--- src/rtl/hazard_pkg.sv ---
// Shared types and constants for the mMIPS hazard scoreboard.
// Entry struct, branch opcodes and branch-bubble limit.
package hazard_pkg;

  localparam int SB_AW  = 8;
  localparam int BR_MAX = 7;

  localparam logic [5:0] OP_BEQ = 6'b000100;
  localparam logic [5:0] OP_BNE = 6'b000101;

  typedef struct packed {
    logic             valid;
    logic [SB_AW-1:0] rd;
    logic             load;
  } sb_entry_t;

  function automatic logic is_branch_op(
    input logic [5:0] op
  );
    return (op == OP_BEQ) || (op == OP_BNE);
  endfunction

endpackage

--- src/rtl/hazard_scoreboard_if.sv ---
// ID-stage side of the hazard unit: instruction info in,
// pipeline controls and stall count out.
interface hazard_scoreboard_if #(
  parameter int REG_AW = 5
);

  logic              enable;
  logic              dmem_wait;
  logic              imem_wait;
  logic [REG_AW-1:0] id_rs;
  logic [REG_AW-1:0] id_rt;
  logic              id_rs_used;
  logic              id_rt_used;
  logic              id_wr_en;
  logic [REG_AW-1:0] id_wr_reg;
  logic              id_is_load;
  logic              id_is_branch;
  logic              pc_write;
  logic              ifid_write;
  logic              bubble;
  logic              pipe_en;
  logic              imem_en;
  logic [31:0]       stall_cycles;

  modport master (
    output enable, dmem_wait, imem_wait,
    output id_rs, id_rt,
    output id_rs_used, id_rt_used,
    output id_wr_en, id_wr_reg,
    output id_is_load, id_is_branch,
    input  pc_write, ifid_write, bubble,
    input  pipe_en, imem_en, stall_cycles
  );

  modport slave (
    input  enable, dmem_wait, imem_wait,
    input  id_rs, id_rt,
    input  id_rs_used, id_rt_used,
    input  id_wr_en, id_wr_reg,
    input  id_is_load, id_is_branch,
    output pc_write, ifid_write, bubble,
    output pipe_en, imem_en, stall_cycles
  );

endinterface

--- src/rtl/hazard_sb_pipe.sv ---
// DEPTH-entry destination tag shift register (entry 0 = EX)
// with per-entry source match flags.
module hazard_sb_pipe
  import hazard_pkg::*;
#(
  parameter int DEPTH  = 3,
  parameter int REG_AW = 5
) (
  input  logic              clk,
  input  logic              rst,
  input  logic              shift_i,
  input  sb_entry_t         new_i,
  input  logic [REG_AW-1:0] rs_i,
  input  logic [REG_AW-1:0] rt_i,
  input  logic              rs_used_i,
  input  logic              rt_used_i,
  output logic [DEPTH-1:0]  rs_hit_o,
  output logic [DEPTH-1:0]  rt_hit_o,
  output logic              ld0_o
);

  sb_entry_t ent_q [DEPTH];
  sb_entry_t ent_d [DEPTH];

  logic [SB_AW-1:0] rs_x;
  logic [SB_AW-1:0] rt_x;
  logic             rs_ok;
  logic             rt_ok;

  assign rs_x  = SB_AW'(rs_i);
  assign rt_x  = SB_AW'(rt_i);
  assign rs_ok = rs_used_i && (rs_i != '0);
  assign rt_ok = rt_used_i && (rt_i != '0);
  assign ld0_o = ent_q[0].valid && ent_q[0].load;

  always_comb begin
    ent_d = ent_q;
    if (shift_i) begin
      ent_d[0] = new_i;
      for (int i = 1; i < DEPTH; i++) begin
        ent_d[i] = ent_q[i-1];
      end
    end
  end

  always_comb begin
    rs_hit_o = '0;
    rt_hit_o = '0;
    for (int i = 0; i < DEPTH; i++) begin
      rs_hit_o[i] = rs_ok && ent_q[i].valid
                 && (ent_q[i].rd == rs_x);
      rt_hit_o[i] = rt_ok && ent_q[i].valid
                 && (ent_q[i].rd == rt_x);
    end
  end

  always_ff @(posedge clk) begin
    if (rst) begin
      for (int i = 0; i < DEPTH; i++) begin
        ent_q[i] <= '0;
      end
    end else begin
      ent_q <= ent_d;
    end
  end

endmodule

--- src/rtl/hazard_scoreboard.sv ---
// Scoreboard-based hazard unit beside ID: stalls, branch
// bubbles, memory waits and a saturating stall counter.
module hazard_scoreboard
  import hazard_pkg::*;
#(
  parameter int REG_AW     = 5,
  parameter int DEPTH      = 3,
  parameter int FWD        = 0,
  parameter int BR_BUBBLES = 1
) (
  input logic               clk,
  input logic               rst,
  hazard_scoreboard_if.slave hz
);

  localparam logic [2:0] BR_INIT =
    3'((BR_BUBBLES > BR_MAX) ? BR_MAX : BR_BUBBLES);

  logic [2:0]       br_q, br_d;
  logic [31:0]      stall_q, stall_d;
  logic [DEPTH-1:0] rs_hit, rt_hit;
  logic             ld0;
  logic             hit_any, hit0, hazard;
  logic             stall_inc, issue;
  logic             pc_w, ifid_w, bub, pen, ien;
  sb_entry_t        new_ent;

  hazard_sb_pipe #(
    .DEPTH  (DEPTH),
    .REG_AW (REG_AW)
  ) u_sb (
    .clk       (clk),
    .rst       (rst),
    .shift_i   (pen),
    .new_i     (new_ent),
    .rs_i      (hz.id_rs),
    .rt_i      (hz.id_rt),
    .rs_used_i (hz.id_rs_used),
    .rt_used_i (hz.id_rt_used),
    .rs_hit_o  (rs_hit),
    .rt_hit_o  (rt_hit),
    .ld0_o     (ld0)
  );

  assign hit_any = |(rs_hit | rt_hit);
  assign hit0    = rs_hit[0] | rt_hit[0];
  // With forwarding only a load in EX cannot supply ID in time
  assign hazard  = (FWD != 0) ? (hit0 && ld0) : hit_any;

  always_comb begin
    pc_w      = 1'b0;
    ifid_w    = 1'b0;
    bub       = 1'b0;
    pen       = 1'b0;
    ien       = 1'b0;
    stall_inc = 1'b0;
    issue     = 1'b0;
    if (rst || !hz.enable) begin
      pen = 1'b0;
    end else if (hz.dmem_wait) begin
      stall_inc = 1'b1;
    end else if (hz.imem_wait) begin
      ien       = 1'b1;
      stall_inc = 1'b1;
    end else if ((br_q != 3'd0) || hazard) begin
      pen       = 1'b1;
      bub       = 1'b1;
      stall_inc = 1'b1;
    end else begin
      pen    = 1'b1;
      pc_w   = 1'b1;
      ifid_w = 1'b1;
      ien    = 1'b1;
      issue  = 1'b1;
    end
  end

  always_comb begin
    new_ent.valid = issue && hz.id_wr_en
                 && (hz.id_wr_reg != '0);
    new_ent.rd    = SB_AW'(hz.id_wr_reg);
    new_ent.load  = issue && hz.id_is_load;
  end

  always_comb begin
    br_d = br_q;
    if (issue && hz.id_is_branch) begin
      br_d = BR_INIT;
    end else if (pen && (br_q != 3'd0)) begin
      br_d = br_q - 3'd1;
    end
  end

  assign stall_d = (stall_inc && (stall_q != '1))
                 ? stall_q + 32'd1 : stall_q;

  always_ff @(posedge clk) begin
    if (rst) begin
      br_q    <= 3'd0;
      stall_q <= 32'd0;
    end else begin
      br_q    <= br_d;
      stall_q <= stall_d;
    end
  end

  assign hz.pc_write     = pc_w;
  assign hz.ifid_write   = ifid_w;
  assign hz.bubble       = bub;
  assign hz.pipe_en      = pen;
  assign hz.imem_en      = ien;
  assign hz.stall_cycles = stall_q;

endmodule
--- src/flat_wrapper.sv ---
// flat-port wrapper written by rule: the top's interface ports become plain ports
module hazard_scoreboard_flat import hazard_pkg::*;
#(
  parameter int REG_AW     = 5,
  parameter int DEPTH      = 3,
  parameter int FWD        = 0,
  parameter int BR_BUBBLES = 1
)
  (clk, rst, hz_enable, hz_dmem_wait, hz_imem_wait, hz_id_rs, hz_id_rt, hz_id_rs_used, hz_id_rt_used, hz_id_wr_en, hz_id_wr_reg, hz_id_is_load, hz_id_is_branch, hz_pc_write, hz_ifid_write, hz_bubble, hz_pipe_en, hz_imem_en, hz_stall_cycles);
  hazard_scoreboard_if #(.REG_AW(REG_AW)) hz_i ();
  input logic clk;
  input logic rst;
  input wire logic [$bits(hz_i.enable)-1:0] hz_enable;
  input wire logic [$bits(hz_i.dmem_wait)-1:0] hz_dmem_wait;
  input wire logic [$bits(hz_i.imem_wait)-1:0] hz_imem_wait;
  input wire logic [$bits(hz_i.id_rs)-1:0] hz_id_rs;
  input wire logic [$bits(hz_i.id_rt)-1:0] hz_id_rt;
  input wire logic [$bits(hz_i.id_rs_used)-1:0] hz_id_rs_used;
  input wire logic [$bits(hz_i.id_rt_used)-1:0] hz_id_rt_used;
  input wire logic [$bits(hz_i.id_wr_en)-1:0] hz_id_wr_en;
  input wire logic [$bits(hz_i.id_wr_reg)-1:0] hz_id_wr_reg;
  input wire logic [$bits(hz_i.id_is_load)-1:0] hz_id_is_load;
  input wire logic [$bits(hz_i.id_is_branch)-1:0] hz_id_is_branch;
  output wire logic [$bits(hz_i.pc_write)-1:0] hz_pc_write;
  output wire logic [$bits(hz_i.ifid_write)-1:0] hz_ifid_write;
  output wire logic [$bits(hz_i.bubble)-1:0] hz_bubble;
  output wire logic [$bits(hz_i.pipe_en)-1:0] hz_pipe_en;
  output wire logic [$bits(hz_i.imem_en)-1:0] hz_imem_en;
  output wire logic [$bits(hz_i.stall_cycles)-1:0] hz_stall_cycles;
  assign hz_i.enable = hz_enable;
  assign hz_i.dmem_wait = hz_dmem_wait;
  assign hz_i.imem_wait = hz_imem_wait;
  assign hz_i.id_rs = hz_id_rs;
  assign hz_i.id_rt = hz_id_rt;
  assign hz_i.id_rs_used = hz_id_rs_used;
  assign hz_i.id_rt_used = hz_id_rt_used;
  assign hz_i.id_wr_en = hz_id_wr_en;
  assign hz_i.id_wr_reg = hz_id_wr_reg;
  assign hz_i.id_is_load = hz_id_is_load;
  assign hz_i.id_is_branch = hz_id_is_branch;
  assign hz_pc_write = hz_i.pc_write;
  assign hz_ifid_write = hz_i.ifid_write;
  assign hz_bubble = hz_i.bubble;
  assign hz_pipe_en = hz_i.pipe_en;
  assign hz_imem_en = hz_i.imem_en;
  assign hz_stall_cycles = hz_i.stall_cycles;
  hazard_scoreboard #(.REG_AW(REG_AW), .DEPTH(DEPTH), .FWD(FWD), .BR_BUBBLES(BR_BUBBLES)) u_core (.clk(clk), .rst(rst), .hz(hz_i));
endmodule
--- config.mk ---
export PLATFORM = asap7
export DESIGN_NAME = hazard_scoreboard_flat
export DESIGN_NICKNAME = d
export VERILOG_FILES = /design/src/rtl/hazard_pkg.sv /design/src/rtl/hazard_scoreboard_if.sv /design/src/rtl/hazard_sb_pipe.sv /design/src/rtl/hazard_scoreboard.sv /design/src/flat_wrapper.sv
export SDC_FILE = /design/constraint.sdc
export NUM_CORES = 1
export LEC_CHECK = 0
export CAP_MARGIN = 10
export CORE_ASPECT_RATIO = 1.2
export CORE_UTILIZATION = 45
export CORNER = TC
export CTS_BUF_LIST = BUFx16f_ASAP7_75t_R
export DETAILED_ROUTE_END_ITERATION = 12
export DONT_BUFFER_PORTS = 1
export MAX_ROUTING_LAYER = M5
export PLACE_DENSITY = 0.59
export SYNTH_ARGS = -nofsm -noshare
export SYNTH_HDL_FRONTEND = slang
export SYNTH_SLANG_ARGS = --single-unit
--- constraint.sdc ---
# times in ps, capacitances in fF
create_clock -name clk -period 380 [get_ports clk]
set_input_delay 76 -clock clk [delete_from_list [all_inputs] [get_ports clk]]
set_output_delay 76 -clock clk [all_outputs]
set_load 2 [all_outputs]
--- asap7_excerpts/config.mk ---
# From asap7/config.mk (excerpt)
# A value set with ?= is a default, which the design's own settings replace.
export DONT_USE_CELLS          = *x1p*_ASAP7* *xp*_ASAP7*
export DONT_USE_CELLS          += SDF* ICG*
export IO_PLACER_H             ?= M4
export IO_PLACER_V             ?= M5
export MIN_ROUTING_LAYER       ?= M2
export MIN_CLK_ROUTING_LAYER   ?= M4
export MAX_ROUTING_LAYER       ?= M7
--- asap7_excerpts/tech.lef ---
# From asap7/lef/asap7_tech_1x_201209.lef (excerpt)
LAYER M1
  TYPE ROUTING ;
  DIRECTION VERTICAL ;
  PITCH 0.036 ;
  WIDTH 0.018 ;
END M1
LAYER M2
  TYPE ROUTING ;
  DIRECTION HORIZONTAL ;
  WIDTH 0.018 ;
  PITCH 0.045 0.036 ;
END M2
LAYER M3
  TYPE ROUTING ;
  DIRECTION VERTICAL ;
  PITCH 0.036 ;
  WIDTH 0.018 ;
END M3
LAYER M4
  TYPE ROUTING ;
  DIRECTION HORIZONTAL ;
  PITCH 0.048 ;
  WIDTH 0.024 ;
END M4
LAYER M5
  TYPE ROUTING ;
  DIRECTION VERTICAL ;
  PITCH 0.048 ;
  WIDTH 0.024 ;
END M5
LAYER M6
  TYPE ROUTING ;
  DIRECTION HORIZONTAL ;
  PITCH 0.064 ;
  WIDTH 0.032 ;
END M6
LAYER M7
  TYPE ROUTING ;
  DIRECTION VERTICAL ;
  PITCH 0.064 ;
  WIDTH 0.032 ;
  TYPE ROUTING ;
  DIRECTION VERTICAL ;
END M7
# From asap7/lef/asap7sc7p5t_28_R_1x_220121a.lef (excerpt)
SITE asap7sc7p5t
  CLASS CORE ;
  SIZE 0.054 BY 0.270 ;
END asap7sc7p5t
--- asap7_excerpts/setRC.tcl ---
# From asap7/setRC.tcl (excerpt)
# kohm/um and fF/um, for estimates until the routed wires are extracted.
set_layer_rc -layer M2 -resistance 4.62311E-02 -capacitance 1.84542E-01
set_layer_rc -layer M3 -resistance 3.63251E-02 -capacitance 1.53955E-01
set_layer_rc -layer M4 -resistance 2.03083E-02 -capacitance 1.89434E-01
set_layer_rc -layer M5 -resistance 1.93005E-02 -capacitance 1.71593E-01
set_layer_rc -layer M6 -resistance 1.18619E-02 -capacitance 1.76146E-01
set_layer_rc -layer M7 -resistance 1.25311E-02 -capacitance 1.47030E-01
set_wire_rc -signal -resistance 3.23151E-02 -capacitance 1.73323E-01
set_wire_rc -clock -resistance 5.13971E-02 -capacitance 1.44549E-01
--- asap7_excerpts/cells.lib ---
/* An excerpt, not the whole library; the values are those that the flow read. Cells: for some kinds
   of gate, the type with the most total area after synthesis of run 1. Some cells of the worst
   setup path after layout of run 1 are included. Delay tables are given for some arcs of that path.
   Where several tables fit an arc's edges, the slowest sets its delay; tables that set no delay on
   this path are left out. Further tables are examples, with their first few index points only. All
   files have the units and conditions of the first. Everything else is left out. */
/* asap7/lib/NLDM/asap7sc7p5t_AO_RVT_TT_nldm_211120.lib.gz */
library (asap7sc7p5t_AO_RVT_TT_nldm_211120) {
  delay_model : table_lookup;
  capacitive_load_unit (1,ff);
  leakage_power_unit : "1pW";
  time_unit : "1ps";
  voltage_unit : "1V";
  input_threshold_pct_fall : 50;
  input_threshold_pct_rise : 50;
  nom_temperature : 25;
  nom_voltage : 0.7;
  output_threshold_pct_fall : 50;
  output_threshold_pct_rise : 50;
  slew_lower_threshold_pct_fall : 10;
  slew_lower_threshold_pct_rise : 10;
  slew_upper_threshold_pct_fall : 90;
  slew_upper_threshold_pct_rise : 90;
  operating_conditions (PVT_0P7V_25C) {
    process : 1;
    temperature : 25;
    voltage : 0.7;
  }
  lu_table_template (delay_template_7x7_x1) {
    variable_1 : input_net_transition;
    variable_2 : total_output_net_capacitance;
  }
  cell (AOI22x1_ASAP7_75t_R) {
    area : 0.1458;
    pin (Y) {
      direction : output;
      function : "(!A1 * !B1) + (!A1 * !B2) + (!A2 * !B1) + (!A2 * !B2)";
      max_capacitance : 46.08;
      timing () {
        related_pin : "A1";
        timing_sense : negative_unate;
        timing_type : combinational;
        when : "(A2 * !B1 * B2)";
        cell_rise (delay_template_7x7_x1) {
          index_1 ("5, 10, 20, 40, 80, 160, 320");
          index_2 ("0.72, 1.44, 2.88, 5.76, 11.52, 23.04, 46.08");
          values ( \
            "11.9119, 14.7944, 20.4675, 31.5517, 53.8371, 98.3511, 187.298", \
            "13.4671, 16.2795, 21.9678, 33.1668, 55.4268, 99.8617, 188.826", \
            "16.7676, 19.6, 25.3211, 36.3943, 58.5969, 103.19, 192.053", \
            "21.9126, 25.5721, 31.938, 43.2274, 65.4232, 109.912, 199.118", \
            "28.8162, 33.653, 42.343, 56.1281, 79.0541, 123.412, 211.891", \
            "38.3388, 44.8957, 56.3302, 74.6588, 104.421, 150.916, 240.135", \
            "51.9331, 60.1786, 75.2712, 100.159, 138.981, 200.812, 295.481" \
          );
        }
      }
    }
    pin (A1) {
      direction : input;
      capacitance : 1.07125;
    }
    pin (A2) {
      direction : input;
      capacitance : 1.20547;
    }
    pin (B1) {
      direction : input;
      capacitance : 0.977455;
    }
    pin (B2) {
      direction : input;
      capacitance : 1.12135;
    }
  }
}
/* asap7/lib/NLDM/asap7sc7p5t_INVBUF_RVT_TT_nldm_220122.lib.gz */
library (asap7sc7p5t_INVBUF_RVT_TT_nldm_211120) {
  cell (INVx1_ASAP7_75t_R) {
    area : 0.04374;
    leakage_power () {
      value : 51.1588;
    }
    pin (Y) {
      direction : output;
      function : "!A";
      max_capacitance : 46.08;
    }
    pin (A) {
      direction : input;
      capacitance : 0.619928;
    }
  }
}
/* asap7/lib/NLDM/asap7sc7p5t_OA_RVT_TT_nldm_211120.lib.gz */
library (asap7sc7p5t_OA_RVT_TT_nldm_211120) {
  lu_table_template (delay_template_7x7_x1) {
    variable_1 : input_net_transition;
    variable_2 : total_output_net_capacitance;
  }
  cell (OA211x2_ASAP7_75t_R) {
    area : 0.11664;
    leakage_power () {
      value : 158.446;
    }
    pin (Y) {
      direction : output;
      function : "(A1 * B * C) + (A2 * B * C)";
      max_capacitance : 92.16;
      timing () {
        related_pin : "A2";
        timing_sense : positive_unate;
        timing_type : combinational;
        cell_rise (delay_template_7x7_x1) {
          index_1 ("5, 10, 20, 40, 80, 160, 320");
          index_2 ("1.44, 2.88, 5.76, 11.52, 23.04, 46.08, 92.16");
          values ( \
            "25.6202, 29.7488, 36.6536, 48.8495, 71.9812, 117.597, 208.579", \
            "26.9436, 31.0814, 37.9788, 50.1807, 73.312, 118.939, 209.918", \
            "29.9906, 34.1595, 41.0495, 53.2659, 76.3967, 122.02, 213", \
            "35.6082, 39.7212, 46.6285, 58.8418, 81.9002, 127.527, 218.516", \
            "43.3734, 47.622, 54.6366, 67.0652, 90.2958, 135.911, 226.918", \
            "53.8112, 58.2052, 65.3006, 77.6609, 101.165, 146.851, 237.911", \
            "66.3498, 71.3217, 78.7288, 91.3359, 114.407, 160.049, 251.19" \
          );
        }
      }
    }
    pin (A1) {
      direction : input;
      capacitance : 0.488092;
    }
    pin (A2) {
      direction : input;
      capacitance : 0.516908;
    }
    pin (B) {
      direction : input;
      capacitance : 0.393812;
    }
    pin (C) {
      direction : input;
      capacitance : 0.404454;
    }
  }
}
/* asap7/lib/NLDM/asap7sc7p5t_SEQ_RVT_TT_nldm_220123.lib */
library (asap7sc7p5t_SEQ_RVT_TT_nldm_220123) {
  power_lut_template (passive_power_template_7x1) {
    variable_1 : input_transition_time;
  }
  cell (DFFHQNx1_ASAP7_75t_R) {
    area : 0.2916;
    leakage_power () {
      value : 229.737;
    }
    pin (QN) {
      direction : output;
      function : "IQN";
      max_capacitance : 46.08;
    }
    pin (CLK) {
      direction : input;
      capacitance : 0.474736;
      internal_power () {
        when : "(!D * !QN)";
        fall_power (passive_power_template_7x1) {
          index_1 ("5, 10");
          values ( \
            "0.573837, 0.570405" \
          );
        }
      }
    }
    pin (D) {
      direction : input;
      capacitance : 0.558822;
    }
    ff (IQN,IQNN) {
      clocked_on : "CLK";
      next_state : "!D";
    }
  }
}
/* asap7/lib/NLDM/asap7sc7p5t_SIMPLE_RVT_TT_nldm_211120.lib.gz */
library (asap7sc7p5t_SIMPLE_RVT_TT_nldm_211120) {
  power_lut_template (power_template_7x7_x1) {
    variable_1 : input_transition_time;
    variable_2 : total_output_net_capacitance;
  }
  cell (NOR2x1_ASAP7_75t_R) {
    area : 0.08748;
    leakage_power () {
      value : 82.0628;
    }
    pin (Y) {
      direction : output;
      function : "(!A * !B)";
      max_capacitance : 46.08;
    }
    pin (A) {
      direction : input;
      capacitance : 1.00136;
    }
    pin (B) {
      direction : input;
      capacitance : 1.01718;
    }
  }
  cell (XOR2x2_ASAP7_75t_R) {
    area : 0.16038;
    leakage_power () {
      value : 239.295;
    }
    pin (Y) {
      direction : output;
      function : "(A * !B) + (!A * B)";
      max_capacitance : 92.16;
      internal_power () {
        related_pin : "B";
        when : "!A";
        rise_power (power_template_7x7_x1) {
          index_1 ("5, 10");
          index_2 ("1.44, 2.88");
          values ( \
            "0.198059, 0.204253", \
            "0.195256, 0.201792" \
          );
        }
      }
    }
    pin (A) {
      direction : input;
      capacitance : 0.920837;
    }
    pin (B) {
      direction : input;
      capacitance : 0.972031;
    }
  }
}
# Word-level counts from Yosys, hierarchy flattened
# Cells that the tools add are included.
[word_totals]
mem_count = 0
mem_bits_ro = 0
latchBits = 0
wordCells = 67
ram_bits = 0
ff_bits = 53
[op_classes]
n_shift = 0
n_eq_ne = 7
n_mux = 19
magnitude_cmp = 0
n_reduce_logical = 29
mul = 0
bitwise = 1
div = 0
add_sub_neg = 2
[ops]
columns = ["operator", "n"]
rows = [
  ["32-bit by 1-bit adder with 32-bit output, second input constant", 1],
  ["32-bit inequality test, second input constant", 1],
  ["5-bit == test", 6],
  ["1-bit logical AND", 19],
  ["1-bit 2-to-1 mux", 19],
  ["5-bit nonzero test", 3],
  ["3-bit OR", 1],
  ["3-bit nonzero test", 1],
  ["3-bit OR reduction", 1],
  ["3-bit by 1-bit subtractor with 3-bit output, second input constant", 1],
  ["1-bit logical OR", 2],
  ["2-bit nonzero test", 1],
  ["2-bit OR reduction", 1],
  ["1-bit zero test", 1],
]

# Logic depth before layout (Yosys ltp)
# Gate-level depths: netlist of run 1.
[logic_depth]
word_depth = 13
ltp_mapped = 8

# Hierarchy
# A second synthesis of run 1 with hierarchy kept.
[unflattened]
hier_cells = 391
area_unflattened_um2 = 50.695
[modules_own_cells]
columns = ["mod", "seq_area_each_um2", "cells_each", "n_inst", "area_each_um2"]
rows = [
  ["hazard_scoreboard", 10.206, 237, 1, 28.737],
  ["hazard_sb_pipe", 8.165, 154, 1, 21.957],
]

# Least setup slack after synthesis of run 1
# No wires, ideal clock.
[synth_path]
path_type = "flip-flop to flip-flop"
from = "reg u_core.stall_q[15] (netlist: u_core.hz.stall_cycles[15])"
to = "reg u_core.stall_q[30] (netlist: u_core.hz.stall_cycles[30])"
period_less_slack_ps = 361.7
setup_slack_ps = 18.3
required_ps = 359.8
stages_incl_launch_ff = 9
n_path_buf = 1
arrival_ps = 341.5
cell_sequence = "DFFHQNx1 OR5x1 OR4x1 NOR3x2 AND4x1 AO211x2 BUFx4f OR3x1 AND3x2"
[synth_between]
elab_chain_len = 2
elab_cells_between_ends = 3
classes_between = "add/sub (1); eq/ne (1); reduce/logical (1)"
[synth_lines]
columns = ["element", "line", "text"]
rows = [
  ["start: declaration", "hazard_scoreboard.sv:20", "logic [31:0] stall_q, stall_d;"],
  ["start signal: assignment", "hazard_scoreboard.sv:103", "stall_q <= stall_d;"],
  ["branches (longest 2 deep; another with 32-bit by 1-bit adder with 32-bit output)", "-", ""],
]
# Parallel ways; which one is timed is not known.
# A chain may end at the register's enable or synchronous reset.

# Worst setup path in the final report of run 1
[layout_path]
from = "reg u_core.u_sb.ent_q[13] (netlist name)"
to = "out hz_imem_en"
[layout_between]
elab_chain_len = 9
elab_cells_between_ends = 11
classes_between = "eq/ne (2); mux (4); bitwise (1); reduce/logical (4)"
[layout_lines]
columns = ["element", "line", "text"]
rows = [
  ["start: declaration", "hazard_sb_pipe.sv:22", "sb_entry_t ent_q [DEPTH];"],
  ["start signal: assignment", "hazard_sb_pipe.sv:63", "ent_q <= ent_d;"],
  ["5-bit == test, on equally long branches", "hazard_sb_pipe.sv:51, hazard_sb_pipe.sv:53", ""],
  ["1-bit logical AND, on equally long branches", "hazard_sb_pipe.sv:51, hazard_sb_pipe.sv:53", ""],
  ["3-bit OR (*)", "hazard_scoreboard.sv:45", "assign hit_any = |(rs_hit | rt_hit);"],
  ["3-bit OR reduction (*)", "hazard_scoreboard.sv:45", ""],
  ["1-bit logical OR (*)", "hazard_scoreboard.sv:65", "end else if ((br_q != 3'd0) || hazard) begin"],
  ["1-bit 2-to-1 mux (*)", "hazard_scoreboard.sv:65", ""],
  ["1-bit 2-to-1 mux (*)", "hazard_scoreboard.sv:62", "end else if (hz.imem_wait) begin"],
  ["1-bit 2-to-1 mux (*)", "hazard_scoreboard.sv:60", "end else if (hz.dmem_wait) begin"],
  ["1-bit 2-to-1 mux (*)", "hazard_scoreboard.sv:58", "if (rst || !hz.enable) begin"],
  ["end: declaration", "flat_wrapper.sv:28", "output wire logic [$bits(hz_i.imem_en)-1:0] hz_imem_en;"],
]
# Every way passes the cells marked *; elsewhere a longest branch is shown, timed or not.

# The excerpt's cells in the synthesized netlist of run 1
[synth_cells_by_type]
columns = ["cell", "n", "area_um2"]
rows = [
  ["DFFHQNx1", 53, 15.455],
  ["XOR2x2", 24, 3.849],
  ["OA211x2", 20, 2.333],
  ["INVx1", 53, 2.318],
  ["NOR2x1", 20, 1.750],
  ["AOI22x1", 2, 0.292],
  ["types not in the excerpt (31)", 182, 18.969],
  ["total", 354, 44.965],
]

# Worst setup path after layout of run 1, arc by arc
# With extracted wires. A load is pins plus wire; the timer also models wire resistance, so a delay can differ from the table's value at that load.
[layout_path_start]
path_type = "flip-flop to output port"
launch_clk_at_ps = 41.6
[layout_path_arcs]
columns = ["cell", "pins", "edge_in_out", "input_wire_delay_ps", "input_slew_ps", "load_fF", "cell_delay_ps"]
rows = [
  ["DFFHQNx1", "CLK to QN", "rise to fall", 0.0, 12.4, 4.00, 66.0],
  ["XOR2x2", "A to Y", "fall to fall", 0.7, 44.0, 0.76, 36.6],
  ["AND4x1", "D to Y", "fall to fall", 0.1, 10.1, 0.72, 17.7],
  ["AO32x1", "B1 to Y", "fall to fall", 0.1, 8.5, 1.34, 32.1],
  ["AOI22x1", "A1 to Y", "fall to rise", 0.1, 16.1, 1.34, 17.9],
  ["AND4x2", "D to Y", "rise to rise", 0.1, 22.6, 4.28, 47.0],
  ["OA211x2", "A2 to Y", "rise to rise", 0.4, 30.4, 2.19, 35.0],
]
[layout_capture]
arrival_ps = 295.5
required_ps = 304.0
setup_slack_ps = 8.5

==> reports/results.tsv, run 1 <==
metric	value	unit
status	finished, final reports clean	
syn_inst	354	
synth_area_leaders	DFFHQNx1 34%, XOR2x2 8.6%, OA211x2 5.2%	
finClkSkew	2.983	ps
synth.top_cell.area_share	34.37	%
grt_max_degree	41	
min_period_over_period	97.77	%
combinationalPowerShare	9.5	%
p_leak	0.04716	uW
drc	0	
cp-endpoint	hz_imem_en	
max_stage_delay	66	ps
track_usage	10.36	%
setup_tns	0	ps
sw_frac_of_total	21.86	%
portBuffers	0	
ys_types	37	
synthFlopType	DFFHQNx1	
r2r_cells	7	
die_w	11.13	um
num_vias	3155	
clockBufferDepth	2	
core_area	97.98	um^2
core.rowCount	40	
slew_headroom	67.20	%
pwr-share-seq	48.1	%
final_hold_viol_count	0	
dr.first_iter.drc_count	72	
fin_nets	404	
synthToLayoutAreaGrowth	12.74	%
gr-total-overflow	0	
via_per_inst	6.874	
clock_latency	42	ps
fmax	2.692	GHz
grt_pass1_wl	1452	um
dieArea	144.1	um^2
critPathSlowestCell	DFFHQNx1	
cp_max_fo	5	
crit_start	u_core.u_sb.ent_q[13]	
ys_ff_latch	53	
worst_pin_slew	104.9	ps
cts.sinks	53	
die_h	12.95	um
cts_root_buf	BUFx16f	
worst-setup-path-type	flip-flop to output port	
cp_cell_sequence	XOR2x2, AND4x1, AO32x1, AOI22x1, AND4x2, OA211x2	
diodes	0	
synth_nets	379	
rrSetupSlack	14	ps
synth-async-reset-ratio	0	%
endpoint_kind	output port	
place_congestion	0.5738	
required	304	ps
grt_pass1_vias	3001	
ant_nets	0	
hold_buffers	0	
setup-violations-final	0	
ys_seq_area_share	34.37	%
cp-start-kind	flip-flop	
cellPowerDensity	7108	mW/mm^2
power.switching	78.77	uW
cap_violations	0	
internal-power	281.5	uW
r2r_end	u_core.hz.stall_cycles[7]	
drive_gt1_share	32.98	%
syn_avg_cell_area	0.1270	um^2
syn_area	44.97	um^2
cts_made_buffers	5	
routedWlPerCell	2.022	um
fillers	554	
report.final.slew_viol_count	0	
io_pins	62	
clk_pin_slew	12	ps
arrival	296	ps
wl	928	um
ys_warn_count	1	
cts_tree	done	
total_power	360.3	uW
hpwl	689.2	um
synth_common_cells	53 x DFFHQNx1, 53 x INVx1, 24 x XOR2x2	
reg2reg_from	u_core.hz.stall_cycles[14]	
clkPwrFrac	42.4	%
rsz0062_at_grt	false	
hp-class	input port to flip-flop	
fin_crit	371.5	ps
drt_pass1_iterations	4	
cts_max_level	2	
start_util	45.89	%
yosys.area.top_type	DFFHQNx1	
ir_worst_vdd	0.002758	V
sequential cells by signal, summed over array words and instances, names as in the netlist:
register / count
u_core.hz.stall_cycles: 32
u_core.u_sb.ent_q: 18
u_core.br_q: 3
power by group through the flow:
stage	clock (uW)	combinational [uW]	sequential [uW]
final	153	34.4	173
after global routing	160	35.9	173
after CTS	154	34.3	173
after detailed placement	0	31.2	178
after global placement	0	31.0	178
after floorplan	0	30.0	178
worst max-delay path: cells and delay by family (launching register included):
family / cells / cell delay (ps)
AO/OA/AOI/OAI: 3 / 85
flip-flops: 1 / 66
AND/OR/NAND/NOR: 2 / 65
XOR/XNOR: 1 / 37
logic make-up after synthesis:
kind of cell,share of synthesized area [%]
buffers and inverters,8.398
and+or+nand+nor,25.06
xor gates and xnor gates,8.917
DFF,34.37
AOI/OAI and AO/OA,23.25
layer usage:
metal	wire (um)	vias to the layer above	track usage [%]
M1	-	1276	-
M2	335	1707	15.39
M3	486	140	17.64
M4	73	32	3.247
M5	32	0	2.211
M6	0	0	-
M7	0	-	-
metrics by stage:
stage	utilization (%)	area, um^2	hold WS [ps]	setup WS [ps]	instances
after floorplan	-	44.96	54.71	18.31	354
after global placement	48.99	48.00	55.43	12.17	441
after detailed placement	48.99	48.00	56.10	10.32	441
after CTS	51.74	50.69	29.87	8.239	459
after global routing	51.74	50.69	29.67	2.310	459
final	51.74	50.69	31.23	8.470	459
cells in the final DEF, fill, tap and decap left out, drive strengths merged:
cell	n
AND2	6
AND3	16
AND4	12
AND5	4
AO21	19
AO211	1
AO221	1
AO31	1
AO32	3
AOI21	8
AOI211	4
AOI22	2
AOI221	1
BUF	40
DFFHQN	53
INV	55
NAND2	18
NAND3	2
NOR2	20
NOR3	2
OA21	17
OA211	20
OA22	1
OA31	2
OAI21	9
OR2	5
OR3	18
OR4	9
OR5	5
XNOR2	1
XOR2	24
how the worst min path moves through the flow:
stage | start | to | slack, ps | cells after the start
after global placement | u_core.hz.stall_cycles[31] | u_core.hz.stall_cycles[31] | 55 | 1
final | rst | u_core.hz.stall_cycles[4] | 31 | 1
after floorplan | u_core.hz.stall_cycles[31] | u_core.hz.stall_cycles[31] | 55 | 1
after detailed placement | u_core.hz.stall_cycles[31] | u_core.hz.stall_cycles[31] | 56 | 1
after global routing | rst | u_core.hz.stall_cycles[4] | 30 | 1
after CTS | rst | u_core.hz.stall_cycles[31] | 30 | 1
timing repair:
action                     in CTS  in global routing
gates resized for setup         2                  0
setup buffers                  11                  0
setup endpoints to repair       4                  0
hold endpoints to repair        0                  0
final cells by class:
cell class | instances | area [um^2] | area share, %
clock buffers | 5 | 1.604 | 3.164
clock inverters | 2 | 0.1021 | 0.2013
inverters | 53 | 2.318 | 4.573
multi-input cells | 231 | 25.75 | 50.79
flip-flops and latches | 53 | 15.47 | 30.51
well taps | 80 | 2.333 | 4.602
repair buffers | 35 | 3.120 | 6.155
No activity file was read; power rests on OpenSTA's default activity.
==> run 2: changes to the inputs <==
--- a/config.mk
+++ b/config.mk
@@ -16,4 +16,6 @@
 export PLACE_DENSITY = 0.59
 export SYNTH_ARGS = -nofsm -noshare
 export SYNTH_HDL_FRONTEND = slang
+export SYNTH_HIERARCHICAL = 1
+export SYNTH_MINIMUM_KEEP_SIZE = 0
 export SYNTH_SLANG_ARGS = --single-unit
==> run 2 against run 1 <==
Worst hold slack got worse by 7.5 ps. The run now ends with negative setup slack unresolved. First-iteration DRC count fell by 33%. Register-to-register slack got worse by 2 ps. Critical path depth rose by 2. Area after synthesis rose by 11%. Clock skew barely moved. Design area rose by 12%. Non-clock buffer count fell by 9. Sequential share of layout area rose by 1.3 points. Largest cell class unchanged. Worst setup slack got worse by 28 ps. Die area rose by 9.3%. Via count rose by 3.1%.
==> reports/results.tsv, run 2 <==
metric	value	unit
cts_made_buffers	9	
fin_util	52.50	%
syn_area	50.02	um^2
final_cell_mix	62 x DFFHQNx1, 54 x INVx1, 38 x NAND2x1	
routedWlPerCell	1.902	um
dieArea	157.5	um^2
critPathSlowestCell	DFFHQNx1	
max_stage_delay	63	ps
cap_violations	0	
ys_warn_count	34	
finClkSkew	3.003	ps
place_ws	-13.49	ps
clock_latency	47	ps
largest_reg_flops	32	
seq_area	18.08	um^2
wl	947	um
dr.first_iter.drc_count	48	
place_congestion	0.5687	
fin_ws	-19.36	ps
cts_root_buf	BUFx16f	
violations	negative setup slack	
clockBufferDepth	2	
cellPowerDensity	8675	mW/mm^2
drt_pass1_iterations	4	
grt_pass1_wl	1478	um
hold_buffers	0	
hp-class	input port to flip-flop	
p_leak	0.05444	uW
crit_buf_inv	2	
synthToLayoutAreaGrowth	13.76	%
hpwl	724.1	um
cp_max_fo	3	
cts.sinks	62	
grt_pass1_vias	3160	
min_period_over_period	105.1	%
rsz0062_at_grt	true	
layout_commonest_cell	DFFHQNx1	
arrival	323	ps
required	304	ps
portBuffers	0	
worst_pin_slew	138.6	ps
cp-start-kind	flip-flop	
worst-setup-path-type	flip-flop to output port	
clk_pin_slew	10	ps
fin_crit	399.4	ps
setup-violations-final	3	
die_w	11.62	um
num_vias	3254	
slew_headroom	56.70	%
core.rowCount	42	
endpoint_kind	output port	
critical_path_depth	8	
drive_gt1_share	38.41	%
cts_tree	done	
ir_worst_vdd	0.002869	V
report.final.slew_viol_count	0	
die_h	13.55	um
track_usage	9.830	%
multi_input_area	28.27	um^2
start_util	46.15	%
cts_max_level	3	
fillers	618	
diodes	0	
core_area	108.4	um^2
final_hold_viol_count	0	
via_per_inst	6.534	
drc	0	
cp_cell_sequence	XOR2x2, AND4x1, AND4x2, OR4x1, BUFx3, OR3x1, INVx1, OA211x2	
grt_max_degree	35	
gr-total-overflow	0	
fmax	2.504	GHz
status	complete, but fails checks	
total_power	493.7	uW
r2r_cells	10	
cp_top_family	simple AND/OR/NAND/NOR gates	
syn_avg_cell_area	0.1296	um^2
ant_nets	0	
io_pins	62	
whs_path_depth	1	
fin_nets	434	
syn_inst	386	
==> run 2: power breakdown <==
group	internal [uW]	leakage (uW)	switching, uW
clock network	167	0.00496	89.3
logic	19.9	0.0358	13.9
registers	201	0.0136	3.37
==> run 2: worst paths after layout <==
check,end,slack (ps),start
setup / recovery,hz_imem_en,-19,u_core/u_sb/ent_q[5]
hold / removal,u_core/hz.stall_cycles[31],24,rst
setup reg to reg,u_core/hz.stall_cycles[20],12,u_core/u_sb/ent_q[5]
hold reg to reg,u_core/hz.stall_cycles[31],58,u_core/hz.stall_cycles[31]
==> run 2: area by class of cell <==
type / count / area share [%]
tie cells: 3 / 0.2306
well taps: 84 / 4.304
clock inverters: 7 / 0.7174
clock buffers: 9 / 5.073
multi-input cells: 254 / 49.68
repair buffers: 26 / 4.099
flip-flops and latches: 62 / 31.77
inverters: 53 / 4.125
==> run 2: repair_timing <==
action                                  4_1_cts  5_1_grt
gates resized for setup                       1        0
endpoints found under the hold margin         0        0
endpoints found under the setup margin        4        5
pin swaps                                    13        2
cloned                                        0        0
setup buffers                                 3        1
==> run 2: layer usage <==
metal | vias to the layer above | wire (um) | track usage (%)
M6 | 0 | 0 | -
M2 | 1722 | 356 | 14.64
M7 | - | 0 | -
M3 | 133 | 463 | 15.36
M1 | 1360 | - | -
M4 | 39 | 84 | 3.517
M5 | 0 | 43 | 3.416
==> run 2: per-stage QoR <==
stage               setup TNS (ps)  cells  hold WS [ps]  cell area (um^2)
CTS                         -42.62    497         21.16             56.82
global placement            -40.24    478         57.04             53.20
finish                      -43.08    498         23.76             56.91
floorplan                   -5.199    388         54.86             50.13
detailed placement          -48.59    478         58.38             53.20
global route                -66.53    498         22.68             56.91
==> run 3: changes to the inputs <==
--- a/config.mk
+++ b/config.mk
@@ -14,6 +14,7 @@
 export DONT_BUFFER_PORTS = 1
 export MAX_ROUTING_LAYER = M5
 export PLACE_DENSITY = 0.59
+export SKIP_CTS_REPAIR_TIMING = 1
 export SYNTH_ARGS = -nofsm -noshare
 export SYNTH_HDL_FRONTEND = slang
 export SYNTH_HIERARCHICAL = 1
==> run 3 against run 2 <==
The flow still finishes with violations (negative setup slack). Clock power hardly changed. Sequential share of layout area about the same. Non-clock buffer count shrank 1. Worst hold slack improved by 0.054 ps. Critical endpoint unchanged. Largest power group unchanged.
==> reports/results.tsv, run 3 (synthesis gave the netlist of run 2 again) <==
metric	value	unit
dieArea	157.5	um^2
num_vias	3230	
cts_made_buffers	9	
final_cell_area	56.82	um^2
hp-class	input port to flip-flop	
drive_gt1_share	38.26	%
synthToLayoutAreaGrowth	13.58	%
layout_commonest_cell	DFFHQNx1	
setup_tns	-48.29	ps
post_dp_cell_area	53.20	um^2
arrival	326	ps
slew_headroom	56.22	%
worst-setup-path-type	flip-flop to output port	
routedWlPerCell	1.907	um
place_congestion	0.5687	
grt_pass1_wl	1476	um
cp_cell_sequence	XOR2x2, AND4x1, AND4x2, OR4x1, BUFx3, OR3x1, INVx1, OA211x2	
core_area	108.4	um^2
crit_buf_inv	2	
grt_max_degree	35	
grt_pass1_vias	3147	
cp_top_family	simple AND/OR/NAND/NOR gates	
hpwl	724.1	um
drc	0	
worst_pin_slew	140.1	ps
clockBufferDepth	2	
core.rowCount	42	
cap_violations	0	
fmax	2.489	GHz
p_leak	0.05424	uW
via_per_inst	6.499	
setup-violations-final	3	
wl	948	um
place_ws	-13.49	ps
fin_util	52.42	%
ant_nets	0	
endpoint_kind	output port	
violations	negative setup slack	
whs_path_depth	1	
final_hold_viol_count	0	
dr.first_iter.drc_count	54	
cts_max_level	3	
cts.sinks	62	
critPathSlowestCell	DFFHQNx1	
total_power	493.6	uW
final_cell_mix	62 x DFFHQNx1, 54 x INVx1, 38 x NAND2x1	
max_stage_delay	63	ps
fin_ws	-21.77	ps
die_h	13.55	um
ir_worst_vdd	0.002867	V
status	complete, but fails checks	
cellPowerDensity	8687	mW/mm^2
r2r_cells	10	
clock_latency	47	ps
required	304	ps
start_util	46.15	%
track_usage	9.818	%
cts_tree	done	
fin_crit	401.8	ps
critical_path_depth	8	
min_period_over_period	105.7	%
cp_max_fo	3	
finClkSkew	3.281	ps
drt_pass1_iterations	4	
gr-total-overflow	0	
io_pins	62	
largest_reg_flops	32	
portBuffers	0	
die_w	11.62	um
report.final.slew_viol_count	0	
diodes	0	
fin_nets	433	
rsz0062_at_grt	true	
cts_root_buf	BUFx16f	
cp-start-kind	flip-flop	
clk_pin_slew	10	ps
## run 3: changes by cell type in the layout (fill, tap and decap cells not counted)
cell,change
BUFx3,-1
## run 3: final timing paths
check	slack [ps]	start	end
min	24	rst	u_core/hz.stall_cycles[31]
max reg2reg	9	u_core/u_sb/ent_q[5]	u_core/hz.stall_cycles[20]
max	-22	u_core/u_sb/ent_q[5]	hz_imem_en
min reg2reg	58	u_core/hz.stall_cycles[31]	u_core/hz.stall_cycles[31]
## run 3: per-layer routing
metal / vias up / GRT usage (%) / routed length, um
M1: 1358 / - / -
M2: 1698 / 14.64 / 355
M3: 136 / 15.33 / 465
M4: 38 / 3.517 / 85
M5: 0 / 3.416 / 43
M6: 0 / - / 0
M7: - / - / 0
## run 3: area by class of cell
cell class                 instances  area (um^2)
clock buffer                       9        2.887
clock inverter                     7       0.4082
fill                             619        51.57
inverter                          53        2.347
multi-input combinational        254        28.27
sequential                        62        18.08
tap                               84        2.449
tie                                3       0.1312
timing repair buffer              25        2.245
## run 3: stage by stage
step | std cells | hold slack (ps)
floorplan | 388 | 54.86
global placement | 478 | 57.04
detailed placement | 478 | 58.38
CTS | 494 | 21.16
global route | 497 | 22.68
finish | 497 | 23.81
## run 3: worst reg2reg max path: cells and delay by family (launching register included)
family	cells	stage delay, ps
xor gates and xnor gates	2	77
buffers and inverters	1	24
DFF	1	63
and+or+nand+nor	7	194
## run 3: power breakdown
group          switching (uW)  internal [uW]
combinational            13.9           19.9
clock                    89.2            166
sequential               3.37            201
total                     107            387
